File: config.mk
export PLATFORM = ihp-sg13g2
export DESIGN_NAME = uart_rx_fc
export DESIGN_NICKNAME = d
export VERILOG_FILES = /design/src/rtl/uart_rx_fc.sv
export SDC_FILE = /design/constraint.sdc
export NUM_CORES = 1
export LEC_CHECK = 0
export BUFFER_PORTS_ARGS = -buffer_cell sg13g2_buf_2
export CORE_ASPECT_RATIO = 1.5
export CORE_MARGIN = 24
export CORE_UTILIZATION = 30
export DETAILED_ROUTE_END_ITERATION = 8
export PLACE_DENSITY = 0.5
export SYNTH_ARGS = -nofsm -noshare
export SYNTH_HDL_FRONTEND = slang
export SYNTH_SLANG_ARGS = --single-unit
File: constraint.sdc
create_clock -name sys_clk -period 1.7 [get_ports sys_clk]
set_clock_uncertainty 0.15 [all_clocks]
set_input_delay 0 -clock sys_clk [delete_from_list [all_inputs] [get_ports sys_clk]]
set_output_delay 0 -clock sys_clk [all_outputs]
set_load 0.005 [all_outputs]
File: src/rtl/uart_rx_fc.sv
// 8N1 UART receiver with a small show-ahead byte FIFO and CTS flow control.
// All bit timing advances on OversampleTick; bytes are taken at the stop-bit sample.
module uart_rx_fc #(
    parameter int unsigned OVERSAMPLE   = 16,
    parameter int unsigned FIFO_DEPTH   = 4,
    parameter int unsigned CTS_HEADROOM = 2
) (
    input  logic       sys_clk,
    input  logic       rst,
    input  logic       RxD_ser,
    input  logic       OversampleTick,
    input  logic       rd_en,
    output logic [7:0] RxD_par,
    output logic       RxD_valid,
    output logic       frame_err,
    output logic       overrun,
    output logic       CTS
);

    localparam int unsigned CNT_W = $clog2(OVERSAMPLE);
    localparam int unsigned PTR_W = $clog2(FIFO_DEPTH);
    localparam int unsigned LVL_W = PTR_W + 1;

    localparam logic [CNT_W-1:0] HALF_LAST = CNT_W'(OVERSAMPLE / 2 - 1);
    localparam logic [CNT_W-1:0] FULL_LAST = CNT_W'(OVERSAMPLE - 1);
    localparam logic [LVL_W-1:0] DEPTH_LVL = LVL_W'(FIFO_DEPTH);
    localparam logic [LVL_W-1:0] HEADROOM  = LVL_W'(CTS_HEADROOM);

    typedef enum logic [2:0] {
        S_IDLE,
        S_START,
        S_DATA,
        S_STOP,
        S_BREAK
    } state_t;

    // Synchronizer, preset to the idle (mark) level
    logic rx_meta;
    logic rx_s;

    always_ff @(posedge sys_clk) begin
        if (rst) begin
            rx_meta <= 1'b1;
            rx_s    <= 1'b1;
        end else begin
            rx_meta <= RxD_ser;
            rx_s    <= rx_meta;
        end
    end

    state_t           state;
    state_t           state_next;
    logic [CNT_W-1:0] cnt;
    logic [CNT_W-1:0] cnt_next;
    logic [2:0]       bit_idx;
    logic [2:0]       bit_idx_next;
    logic [7:0]       shreg;
    logic [7:0]       shreg_next;
    logic             push_c;
    logic             ferr_c;

    always_ff @(posedge sys_clk) begin
        if (rst) begin
            state   <= S_IDLE;
            cnt     <= '0;
            bit_idx <= '0;
            shreg   <= '0;
        end else begin
            state   <= state_next;
            cnt     <= cnt_next;
            bit_idx <= bit_idx_next;
            shreg   <= shreg_next;
        end
    end

    // Frame FSM: start qualification at mid start bit, then one sample per bit period
    always_comb begin
        state_next   = state;
        cnt_next     = cnt;
        bit_idx_next = bit_idx;
        shreg_next   = shreg;
        push_c       = 1'b0;
        ferr_c       = 1'b0;
        if (OversampleTick) begin
            case (state)
                S_IDLE: begin
                    if (!rx_s) begin
                        state_next = S_START;
                        cnt_next   = '0;
                    end
                end
                S_START: begin
                    if (cnt == HALF_LAST) begin
                        cnt_next = '0;
                        if (!rx_s) begin
                            state_next   = S_DATA;
                            bit_idx_next = '0;
                        end else begin
                            state_next = S_IDLE;
                        end
                    end else begin
                        cnt_next = cnt + CNT_W'(1);
                    end
                end
                S_DATA: begin
                    if (cnt == FULL_LAST) begin
                        cnt_next            = '0;
                        shreg_next[bit_idx] = rx_s;
                        bit_idx_next        = bit_idx + 3'd1;
                        if (bit_idx == 3'd7) begin
                            state_next = S_STOP;
                        end
                    end else begin
                        cnt_next = cnt + CNT_W'(1);
                    end
                end
                S_STOP: begin
                    if (cnt == FULL_LAST) begin
                        cnt_next = '0;
                        if (rx_s) begin
                            push_c     = 1'b1;
                            state_next = S_IDLE;
                        end else begin
                            ferr_c     = 1'b1;
                            state_next = S_BREAK;
                        end
                    end else begin
                        cnt_next = cnt + CNT_W'(1);
                    end
                end
                S_BREAK: begin
                    if (rx_s) begin
                        state_next = S_IDLE;
                    end
                end
                default: begin
                    state_next = S_IDLE;
                end
            endcase
        end
    end

    // Show-ahead FIFO
    logic [7:0]       mem [FIFO_DEPTH];
    logic [PTR_W-1:0] wr_ptr;
    logic [PTR_W-1:0] rd_ptr;
    logic [LVL_W-1:0] count;
    logic             full_c;
    logic             pop_c;
    logic             do_push_c;
    logic             ovr_c;
    logic [PTR_W-1:0] rd_ptr_next_c;
    logic [LVL_W-1:0] count_next_c;
    logic [LVL_W-1:0] free_next_c;
    logic [7:0]       head_next_c;

    always_comb begin
        full_c        = (count == DEPTH_LVL);
        pop_c         = rd_en && RxD_valid;
        do_push_c     = push_c && (!full_c || pop_c);
        ovr_c         = push_c && full_c && !pop_c;
        rd_ptr_next_c = pop_c ? rd_ptr + PTR_W'(1) : rd_ptr;
        count_next_c  = count;
        if (do_push_c && !pop_c) begin
            count_next_c = count + LVL_W'(1);
        end else if (!do_push_c && pop_c) begin
            count_next_c = count - LVL_W'(1);
        end
        free_next_c = DEPTH_LVL - count_next_c;
        // A byte written this cycle becomes the head when it lands on the next read slot
        if (do_push_c && (wr_ptr == rd_ptr_next_c)) begin
            head_next_c = shreg;
        end else begin
            head_next_c = mem[rd_ptr_next_c];
        end
    end

    always_ff @(posedge sys_clk) begin
        if (do_push_c) begin
            mem[wr_ptr] <= shreg;
        end
    end

    always_ff @(posedge sys_clk) begin
        if (rst) begin
            wr_ptr    <= '0;
            rd_ptr    <= '0;
            count     <= '0;
            RxD_par   <= '0;
            RxD_valid <= 1'b0;
            frame_err <= 1'b0;
            overrun   <= 1'b0;
            CTS       <= 1'b0;
        end else begin
            if (do_push_c) begin
                wr_ptr <= wr_ptr + PTR_W'(1);
            end
            rd_ptr    <= rd_ptr_next_c;
            count     <= count_next_c;
            RxD_valid <= (count_next_c != '0);
            if (count_next_c != '0) begin
                RxD_par <= head_next_c;
            end
            frame_err <= ferr_c;
            overrun   <= ovr_c;
            CTS       <= (free_next_c >= HEADROOM);
        end
    end

endmodule

==> impl_metrics.env, run 1 <==
export IMPL_status="finished, violations left"
export IMPL_violations="max-fanout violations"
export IMPL_diodes=0
export IMPL_metal2_length_mm=8.22
export IMPL_post_synth_top_count_cell="mux2_1"
export IMPL_cts_max_path_buffers=2
export IMPL_clk_pin_slew_worst_paths_ns=0.03
export IMPL_synth_commonest_cells="mux2_1, dfrbpq_1, nand2_1"
export IMPL_cp_max_fo=8
export IMPL_utilization_pct=36.9
export IMPL_max_freq_mhz=628
export IMPL_worstSetupStartpointType="flop"
export IMPL_crit_start="rd_ptr[0]"
export IMPL_dr_wl_metal4_um=252
export IMPL_cp_end_kind="flop"
export IMPL_setup_slack_ns=0.107
export IMPL_wl_metal3_mm=4.78
export IMPL_path_cells="inv_1, xnor2_1, a221oi_1, buf_1, buf_1, o21ai_1, a21o_1, a21oi_1"
export IMPL_multiInputGateArea_um2=3530
export IMPL_drt_total_wl_mm=13.3
export IMPL_htreeDepth=4
export IMPL_synth_cell_area_um2=7410
export IMPL_routed_via_density=5.66
export IMPL_cts_buffers=17
export IMPL_cp_depth=8
export IMPL_crit_type="reg -> reg"
export IMPL_power_density_nw_per_um2=486
export IMPL_ys_ff_latch=71
export IMPL_final_net_count=518
export IMPL_crit_top_cell="buf_1"
export IMPL_synth_area_leader_cell="dfrbpq_1"
export IMPL_dp_hpwl_mm=10.0
export IMPL_min_path_type="reg -> reg"
export IMPL_layout_drive_gt1_share_pct=10.0
export IMPL_synth_area_per_cell_um2=18.8
export IMPL_hold_viol_final=0
export IMPL_drv_fanout=1
export IMPL_tightestPinTransition_ns=0.273
export IMPL_required_ns=1.72
export IMPL_critPathTopFamily="compound AO/OA/AOI/OAI gates"
export IMPL_postSynthCellCount=395
export IMPL_crit_arrival_ns=1.61
export IMPL_clk_latency_ns=0.30
export IMPL_gr_total_overflow=0
export IMPL_cts_sink_count=71
export IMPL_die_width_um=176
export IMPL_synthSimpleGateAreaFrac_pct=15.4
export IMPL_drv_slew=0
export IMPL_globalRouteTotalUtil_pct=4.46
export IMPL_holdWs_ns=0.139
export IMPL_synth_area_mux_share_pct=22.8
export IMPL_synth_xor_area_share_pct=2.55
export IMPL_synth_area_top_cells="dfrbpq_1, mux2_1, nand2_1"
export IMPL_cp_slowest_cell="dfrbpq_1"
export IMPL_grt_pass1_vias=2986
export IMPL_period_minus_slack_ns=1.59
export IMPL_gp_congestion=0.456
export IMPL_start_util_pct=30.6
export IMPL_final_area_um2=8930
export IMPL_vdd_ir_drop_max_v=0.00481
export IMPL_endpoint="RxD_par[1]"
export IMPL_core_rowCount=50
export IMPL_portBuffers=16
export IMPL_leakage_nw=996
export IMPL_setup_violations_final=0
export IMPL_cts_root_buf="buf_8"
export IMPL_synth_comb_area_leader="multiplexers"
export IMPL_drt_pass1_iterations=5
export IMPL_n_tap_cell=0
export IMPL_yosysUniqueCellTypes=33
export IMPL_cts_tree="built"
export IMPL_synth_top_area_share_pct=46.9
export IMPL_nFillCells=1566
export IMPL_synth_ff_type="dfrbpq_1"
export IMPL_reg2regPathDepth=8
export IMPL_final_period_utilization_pct=93.7
export IMPL_die_area_um2=42400
export IMPL_ys_warn_count=1
export IMPL_rr_endpoint="RxD_par[1]"
export IMPL_crit_buf_inv=3
export IMPL_total_power_mw=4.34
export IMPL_rsz0062_at_grt="no"
export IMPL_antenna_found_initial=0
export IMPL_regToRegSetupSlack_ns=0.11
export IMPL_pin_count=17
export IMPL_drcViolationCount=0
export IMPL_reg2reg_from="rd_ptr[0]"
export IMPL_fp_dieH_um=241
export IMPL_drv_cap=0
export IMPL_yosysSeqAreaShare_pct=46.9
export IMPL_regArea_um2=3480
export IMPL_post_drt_wl_per_cell_um=25.5
export IMPL_synth_compound_gate_area_share_pct=6.80
export IMPL_antenna_left=0
export IMPL_grt_pass1_wl_mm=20.8
export IMPL_synthToLayoutAreaGrowth_pct=20.5
export IMPL_placed_area_um2=8020
export IMPL_vias=2941
export IMPL_slowest_delay_ns=0.29
export IMPL_drt_iter0_drc=157
export IMPL_relSlewSlack_pct=89.1
export IMPL_dp_slack_ns=-0.0118
export IMPL_core_area_um2=24200
export IMPL_grt_max_degree=17
[power breakdown]
part / internal, mW / switching (mW)
Combinational: 0.0168 / 0.0375
Sequential: 2.26 / 0.00232
Clock: 1.42 / 0.596
[stage by stage]
| step | TNS (ns) | cells |
|---|---|---|
| floorplan | 0 | 465 |
| detailed placement | -0.0186 | 487 |
| global route | 0 | 520 |
| finish | 0 | 520 |
| global placement | 0 | 487 |
| CTS | 0 | 518 |
[cell families (layout without fill, tap and decap cells)]
group,after synthesis,after routing
flops,71,71
xor+xnor,13,13
simple gates,126,126
other cells,1,71
compound gates,50,50
mux,93,93
buf+inv,41,96
[final cells by class]
| class | instances | area share [%] |
|---|---|---|
| Tie cell | 71 | 5.77 |
| Clock buffer | 17 | 8.39 |
| Multi-Input combinational cell | 282 | 39.5 |
| Timing Repair Buffer | 65 | 6.54 |
| Clock inverter | 9 | 0.548 |
| Sequential cell | 71 | 38.9 |
| Inverter | 5 | 0.325 |
[metal layers]
| metal | vias up | GRT usage (%) | share of wire, % |
|---|---|---|---|
| Metal5 | - | 0 | 0.17 |
| Metal4 | 2 | 0 | 1.9 |
| Metal3 | 61 | 6.04 | 36 |
| Metal2 | 1279 | 12.5 | 62 |
| Metal1 | 1599 | - | - |
[cell usage in the layout, fill, tap and decap left out, types with 12 or more instances in the layout]
cell	n
a21oi_1	20
buf_1	32
buf_16	16
buf_2	25
dfrbpq_1	71
inv_1	13
mux2_1	91
nand2_1	32
nand3_1	12
nand3b_1	13
nor2_1	22
nor2b_1	13
o21ai_1	15
tiehi	71
[sequential cells by signal, indices dropped and copies added, names as in the netlist]
name and cells:
RxD_valid 1, count 3, frame_err 1, rd_ptr 2, shreg 8, rx_s 1
mem 32, overrun 1, wr_ptr 2, RxD_par 8, CTS 1, rx_meta 1
cnt 4, state 3, bit_idx 3
[worst min path at each step]
stage | startpoint | endpoint | depth (start not counted)
after floorplan | RxD_ser | rx_meta | 1
final | rx_meta | rx_s | 1
after CTS | rx_meta | rx_s | 1
after global routing | rx_meta | rx_s | 1
after detailed placement | RxD_ser | rx_meta | 2
after global placement | RxD_ser | rx_meta | 2
[what timing repair did]
item,4_1_cts,5_1_grt
endpoints found under the setup margin,7,22
pin swaps,0,2
endpoints found under the hold margin,20,0
hold buffers,5,0
setup buffers,0,2
gates resized for setup,1,6
(Power assumes the default switching activity.)
==> inputs of run 2 (changes only) <==
--- a/config.mk
+++ b/config.mk
@@ -9,6 +9,7 @@
 export CORE_ASPECT_RATIO = 1.5
 export CORE_MARGIN = 24
 export CORE_UTILIZATION = 30
+export CTS_BUF_LIST = sg13g2_buf_16
 export DETAILED_ROUTE_END_ITERATION = 8
 export PLACE_DENSITY = 0.5
 export SYNTH_ARGS = -nofsm -noshare
==> run 2 against run 1 <==
  * The flow still finishes with violations (max-fanout violations)
  * Sequential share of layout area about the same
  * Cell count down 0.19%
  * Die area unchanged
  * Total power up 0.82%
  * Global-route usage about the same
  * Worst setup slack better by 0.0091 ns
  * Non-clock buffer count down 1
  * Combinational power down 2%
  * Core utilization about the same
  * Register-to-register slack about the same
  * Cell area about the same
  * Sequential power about the same
==> impl_metrics.env, run 2 (synthesized netlist as in run 1, its figures left out) <==
export IMPL_core_rowCount=50
export IMPL_antenna_left=0
export IMPL_core_area_um2=24200
export IMPL_tightestPinTransition_ns=0.278
export IMPL_setup_violations_final=0
export IMPL_drv_fanout=1
export IMPL_cts_sink_count=71
export IMPL_status="finished, violations left"
export IMPL_grt_max_degree=17
export IMPL_crit_buf_inv=3
export IMPL_relSlewSlack_pct=88.9
export IMPL_die_width_um=176
export IMPL_drt_total_wl_mm=13.3
export IMPL_hold_viol_final=0
export IMPL_cp_end_kind="flop"
export IMPL_violations="max-fanout violations"
export IMPL_clk_latency_ns=0.22
export IMPL_largestRegisters="mem: 32 flops, RxD_par: 8 flops, shreg: 8 flops"
export IMPL_pin_count=17
export IMPL_cts_root_buf="buf_16"
export IMPL_critPathTopFamily="buffers and inverters"
export IMPL_crit_arrival_ns=1.52
export IMPL_cts_buffers=17
export IMPL_cp_max_fo=8
export IMPL_slowest_delay_ns=0.29
export IMPL_dp_hpwl_mm=10.0
export IMPL_max_freq_mhz=631
export IMPL_leakage_nw=996
export IMPL_n_tap_cell=0
export IMPL_drt_iter0_drc=137
export IMPL_rsz0062_at_grt="no"
export IMPL_start_util_pct=30.6
export IMPL_drv_slew=0
export IMPL_htreeDepth=4
export IMPL_routed_via_density=5.65
export IMPL_final_cells=519
export IMPL_cts_tree="built"
export IMPL_final_period_utilization_pct=93.2
export IMPL_layout_drive_gt1_share_pct=10.0
export IMPL_fin_tns_setup_ns=0
export IMPL_post_drt_wl_per_cell_um=25.6
export IMPL_final_net_count=517
export IMPL_worstSetupStartpointType="flop"
export IMPL_gp_congestion=0.456
export IMPL_drcViolationCount=0
export IMPL_nFillCells=1567
export IMPL_die_area_um2=42400
export IMPL_vias=2931
export IMPL_min_path_type="in -> reg"
export IMPL_largest_register="mem"
export IMPL_path_cells="inv_1, xnor2_1, a221oi_1, buf_1, buf_1, o21ai_1, a21o_1, a21oi_1"
export IMPL_crit_top_cell="buf_1"
export IMPL_crit_type="reg -> reg"
export IMPL_drv_cap=0
export IMPL_gr_total_overflow=0
export IMPL_power_density_nw_per_um2=489
export IMPL_globalRouteTotalUtil_pct=4.45
export IMPL_final_common_cell="mux2_1"
export IMPL_grt_pass1_wl_mm=20.8
export IMPL_required_ns=1.64
export IMPL_vdd_ir_drop_max_v=0.00511
export IMPL_cts_max_path_buffers=2
export IMPL_grt_pass1_vias=2983
export IMPL_antenna_found_initial=0
export IMPL_clk_pin_slew_worst_paths_ns=0.02
export IMPL_diodes=0
export IMPL_period_minus_slack_ns=1.58
export IMPL_drt_pass1_iterations=4
export IMPL_placed_cells=487
export IMPL_layout_common_cells="mux2_1, dfrbpq_1, tiehi"
export IMPL_cp_slowest_cell="dfrbpq_1"
export IMPL_fp_dieH_um=241
export IMPL_largest_reg_flops=32
export IMPL_portBuffers=16
export IMPL_synthToLayoutAreaGrowth_pct=20.6
-- run 2: cell count changes in the layout (fill, tap and decap cells not counted) --
cell	before	now
dlygate4sd3_1	5	4
buf_16	16	17
buf_8	1	0
-- run 2: what timing repair did --
action                                 in CTS  in global routing
pin swaps                                   0                  2
gates resized for setup                     1                  6
hold buffers                                4                  0
setup buffers                               0                  2
endpoints found under the hold margin      16                  0
setup endpoints to repair                   7                 22
-- run 2: layer usage --
| layer | wire, um | GRT usage, % | up-vias |
|---|---|---|---|
| Metal1 | - | - | 1600 |
| Metal2 | 8300 | 12.5 | 1284 |
| Metal3 | 4800 | 6.02 | 47 |
| Metal4 | 175 | 0 | 0 |
| Metal5 | 0 | 0 | - |
-- run 2: final timing paths --
| path | endpoint | cells after the start | slack [ns] | start |
|---|---|---|---|---|
| worst max-delay path | RxD_par[1] | 8 | 0.12 | rd_ptr[0] |
| worst max register to register | RxD_par[1] | 8 | 0.12 | rd_ptr[0] |
| worst min-delay path | rd_ptr[0] | 4 | 0.05 | rd_en |
| worst min register to register | rx_s | 1 | 0.14 | rx_meta |
-- run 2: layout make-up --
cell class	count	area, um2	share of cell area [%]
Tie cell	71	515	5.77
Inverter	5	29.0	0.325
Clock buffer	17	771	8.63
Timing Repair Buffer	64	568	6.35
Multi-Input combinational cell	282	3530	39.5
Clock inverter	9	49.0	0.548
Sequential cell	71	3480	38.9
-- run 2: worst reg2reg max path, delay by kind of cell (launching register included) --
family	cells	stage delay, ns
buffers and inverters	3	0.45
xor gates and xnor gates	1	0.13
AOI/OAI and AO/OA	4	0.45
DFF	1	0.29
-- run 2: through the flow --
| stage | cell area, um2 | utilization (%) | power [mW] | hold WS [ns] | setup slack (ns) |
|---|---|---|---|---|---|
| after floorplan | 7920 | - | 2.32 | -0.0448 | 0.169 |
| after CTS | 8910 | 36.8 | 4.41 | 0.0408 | 0.00469 |
| after global placement | 8020 | 33.1 | 2.33 | 0.0167 | 0.0236 |
| after global routing | 8940 | 36.9 | 4.49 | 0.0736 | 0.00470 |
| final | 8940 | 36.9 | 4.37 | 0.0510 | 0.116 |
| after detailed placement | 8020 | 33.1 | 2.33 | 0.0186 | -0.0118 |
-- run 2: where the power goes --
part	total (mW)	internal, mW	switching (mW)
Clock	2.05	1.46	0.597
Combinational	0.0533	0.0155	0.0377
Sequential	2.27	2.27	0.00230
Total	4.37	3.74	0.637
==> inputs of run 3 (changes only) <==
--- a/config.mk
+++ b/config.mk
@@ -5,13 +5,14 @@
 export SDC_FILE = /design/constraint.sdc
 export NUM_CORES = 1
 export LEC_CHECK = 0
+export ABC_AREA = 1
 export BUFFER_PORTS_ARGS = -buffer_cell sg13g2_buf_2
 export CORE_ASPECT_RATIO = 1.5
 export CORE_MARGIN = 24
 export CORE_UTILIZATION = 30
 export CTS_BUF_LIST = sg13g2_buf_16
 export DETAILED_ROUTE_END_ITERATION = 8
-export PLACE_DENSITY = 0.5
+export PLACE_DENSITY = 0.51
 export SYNTH_ARGS = -nofsm -noshare
 export SYNTH_HDL_FRONTEND = slang
 export SYNTH_SLANG_ARGS = --single-unit
==> run 3 against run 2 <==
  * The flow still finishes with violations (max-fanout violations)
  * Core utilization rose by 2.2 points
  * Synthesized cell count rose by 11%
  * Total power rose by 9.8%
  * Sequential share of layout area rose by 2.8 points
  * Largest power group unchanged
  * Highest routed layer unchanged
==> impl_metrics.env, run 3 <==
export IMPL_cp_slowest_cell="dfrbpq_1"
export IMPL_die_width_um=168
export IMPL_crit_arrival_ns=1.53
export IMPL_portBuffers=16
export IMPL_required_ns=1.64
export IMPL_sequentialPowerShare_pct=49.9
export IMPL_final_period_utilization_pct=94.0
export IMPL_grt_pass1_vias=2920
export IMPL_synth_cell_area_um2=6490
export IMPL_period_minus_slack_ns=1.60
export IMPL_routed_via_density=5.17
export IMPL_n_tap_cell=0
export IMPL_switching_share_pct=17.8
export IMPL_slowest_delay_ns=0.18
export IMPL_min_path_type="reg -> reg"
export IMPL_drv_cap=0
export IMPL_postSynthCellCount=439
export IMPL_cp_max_fo=8
export IMPL_yosysUniqueCellTypes=26
export IMPL_crit_type="reg -> reg"
export IMPL_pin_count=17
export IMPL_vdd_ir_drop_max_v=0.00647
export IMPL_start_util_pct=30.5
export IMPL_largestRegisters="mem: 32 flops, RxD_par: 8 flops, shreg: 8 flops"
export IMPL_core_area_um2=21300
export IMPL_antenna_found_initial=0
export IMPL_synth_area_top_cells="dfrbpq_1, o21ai_1, nand2_1"
export IMPL_hold_viol_final=0
export IMPL_diodes=0
export IMPL_relSlewSlack_pct=91.2
export IMPL_cts_root_buf="buf_16"
export IMPL_drcViolationCount=0
export IMPL_status="finished, violations left"
export IMPL_gp_congestion=0.457
export IMPL_tightestPinTransition_ns=0.221
export IMPL_synth_area_leader_cell="dfrbpq_1"
export IMPL_crit_buf_inv=2
export IMPL_grt_pass1_wl_mm=17.8
export IMPL_die_area_um2=38400
export IMPL_cts_sink_count=71
export IMPL_globalRouteTotalUtil_pct=4.14
export IMPL_final_net_count=578
export IMPL_grt_max_degree=17
export IMPL_leakage_nw=846
export IMPL_final_cells=580
export IMPL_synth_top_area_share_pct=53.6
export IMPL_layout_drive_gt1_share_pct=13.1
export IMPL_clk_latency_ns=0.21
export IMPL_layout_common_cells="dfrbpq_1, tiehi, inv_1"
export IMPL_cts_tree="built"
export IMPL_drt_iter0_drc=115
export IMPL_drt_pass1_iterations=4
export IMPL_cp_end_kind="flop"
export IMPL_post_synth_top_count_cell="dfrbpq_1"
export IMPL_setup_violations_final=0
export IMPL_violations="max-fanout violations"
export IMPL_internal_power_mw=3.95
export IMPL_fp_dieH_um=228
export IMPL_vias=2999
export IMPL_post_drt_wl_per_cell_um=19.3
export IMPL_worstSetupStartpointType="flop"
export IMPL_power_density_nw_per_um2=577
export IMPL_cts_buffers=17
export IMPL_placed_cells=545
export IMPL_rsz0062_at_grt="yes"
export IMPL_dp_hpwl_mm=8.80
export IMPL_p_sw_uw=853
export IMPL_synth_area_per_cell_um2=14.8
export IMPL_total_power_mw=4.80
export IMPL_path_cells="nand3_1, nor3_2, buf_8, nand4_1, buf_1, nand3_1, nand2_2, nor2_2, nand2_2, nand2_1, nor2b_1"
export IMPL_p_comb_share_pct=7.6
export IMPL_core_rowCount=47
export IMPL_drv_fanout=1
export IMPL_gr_total_overflow=0
export IMPL_antenna_left=0
export IMPL_ys_warn_count=1
export IMPL_clk_pin_slew_worst_paths_ns=0.02
export IMPL_synth_ff_type="dfrbpq_1"
export IMPL_cts_max_path_buffers=2
export IMPL_htreeDepth=4
export IMPL_drt_total_wl_mm=11.2
export IMPL_yosysSeqAreaShare_pct=53.6
export IMPL_synthToLayoutAreaGrowth_pct=28.3
export IMPL_largest_register="mem"
export IMPL_drv_slew=0
export IMPL_max_freq_mhz=626
export IMPL_ys_ff_latch=71
export IMPL_largest_reg_flops=32
export IMPL_synth_commonest_cells="dfrbpq_1, nand2_1, o21ai_1"
export IMPL_critPathTopFamily="simple AND/OR/NAND/NOR gates"
export IMPL_clockPowerShare_pct=42.5
[run 3: cell types whose count changed after synthesis, sizes merged, moves of 13 or more]
cell and change:
a21oi +24, inv +58, o21ai +49, buf -20
nand2 +39, nor2 +20, mux2 -93, nand3b -13
nor3 +15
[run 3: worst paths after layout]
kind / start / end / slack, ns / cells after the start
setup / recovery: cnt[2] / RxD_par[7] / 0.10 / 11
hold / removal: rx_meta / rx_s / 0.12 / 1
hold reg to reg: rx_meta / rx_s / 0.12 / 1
setup reg to reg: cnt[2] / RxD_par[7] / 0.10 / 11
[run 3: cell families (layout without fill, tap and decap cells)]
kind of cell	Yosys count	in the layout	synth area share, %
XOR/XNOR	5	5	1.12
AND/OR/NAND/NOR	174	174	21.8
flip-flops	71	71	53.6
buffers and inverters	79	150	7.91
other	1	71	0.112
AO/OA/AOI/OAI	109	109	15.5
[run 3: power groups by stage]
stage	combinational, mW	sequential (mW)	clock (mW)
floorplan	0.259	2.41	0
global placement	0.348	2.42	0
detailed placement	0.349	2.42	0
CTS	0.358	2.40	2.08
global route	0.414	2.40	2.15
finish	0.364	2.40	2.04
[run 3: what timing repair did]
action,CTS,global route
gates resized for setup,0,16
hold buffers,5,0
setup buffers,0,4
hold endpoints to repair,13,0
setup endpoints to repair,0,39
[run 3: routing by layer]
metal   share of wire, %  global-route usage (%)  routed length, um  vias up
Metal5                 0                       0                  0        -
Metal4               1.3                       0                140        0
Metal3                34                    5.43               3850       36
Metal2                64                    11.9               7190     1275
Metal1                 -                       -                  -     1688
[run 3: layout make-up]
| class | count | area, um2 |
|---|---|---|
| clock inverter | 9 | 49.0 |
| clock buffer | 17 | 771 |
| timing repair buffer | 61 | 633 |
| inverter | 63 | 354 |
| tie | 71 | 515 |
| fill | 1396 | 13000 |
| sequential | 71 | 3480 |
| multi-input combinational | 288 | 2530 |
[run 3: stage by stage]
step                setup TNS, ns  area (um2)  worst slack [ns]  utilization [%]  hold WS, ns
floorplan                       0        7000             0.164                -      -0.0913
global placement                0        7320            0.0696             34.3       0.0160
detailed placement              0        7320            0.0455             34.3       0.0159
CTS                             0        8220            0.0302             38.6        0.127
global route               -0.147        8330           -0.0395             39.1        0.130
finish                          0        8330             0.101             39.1        0.120
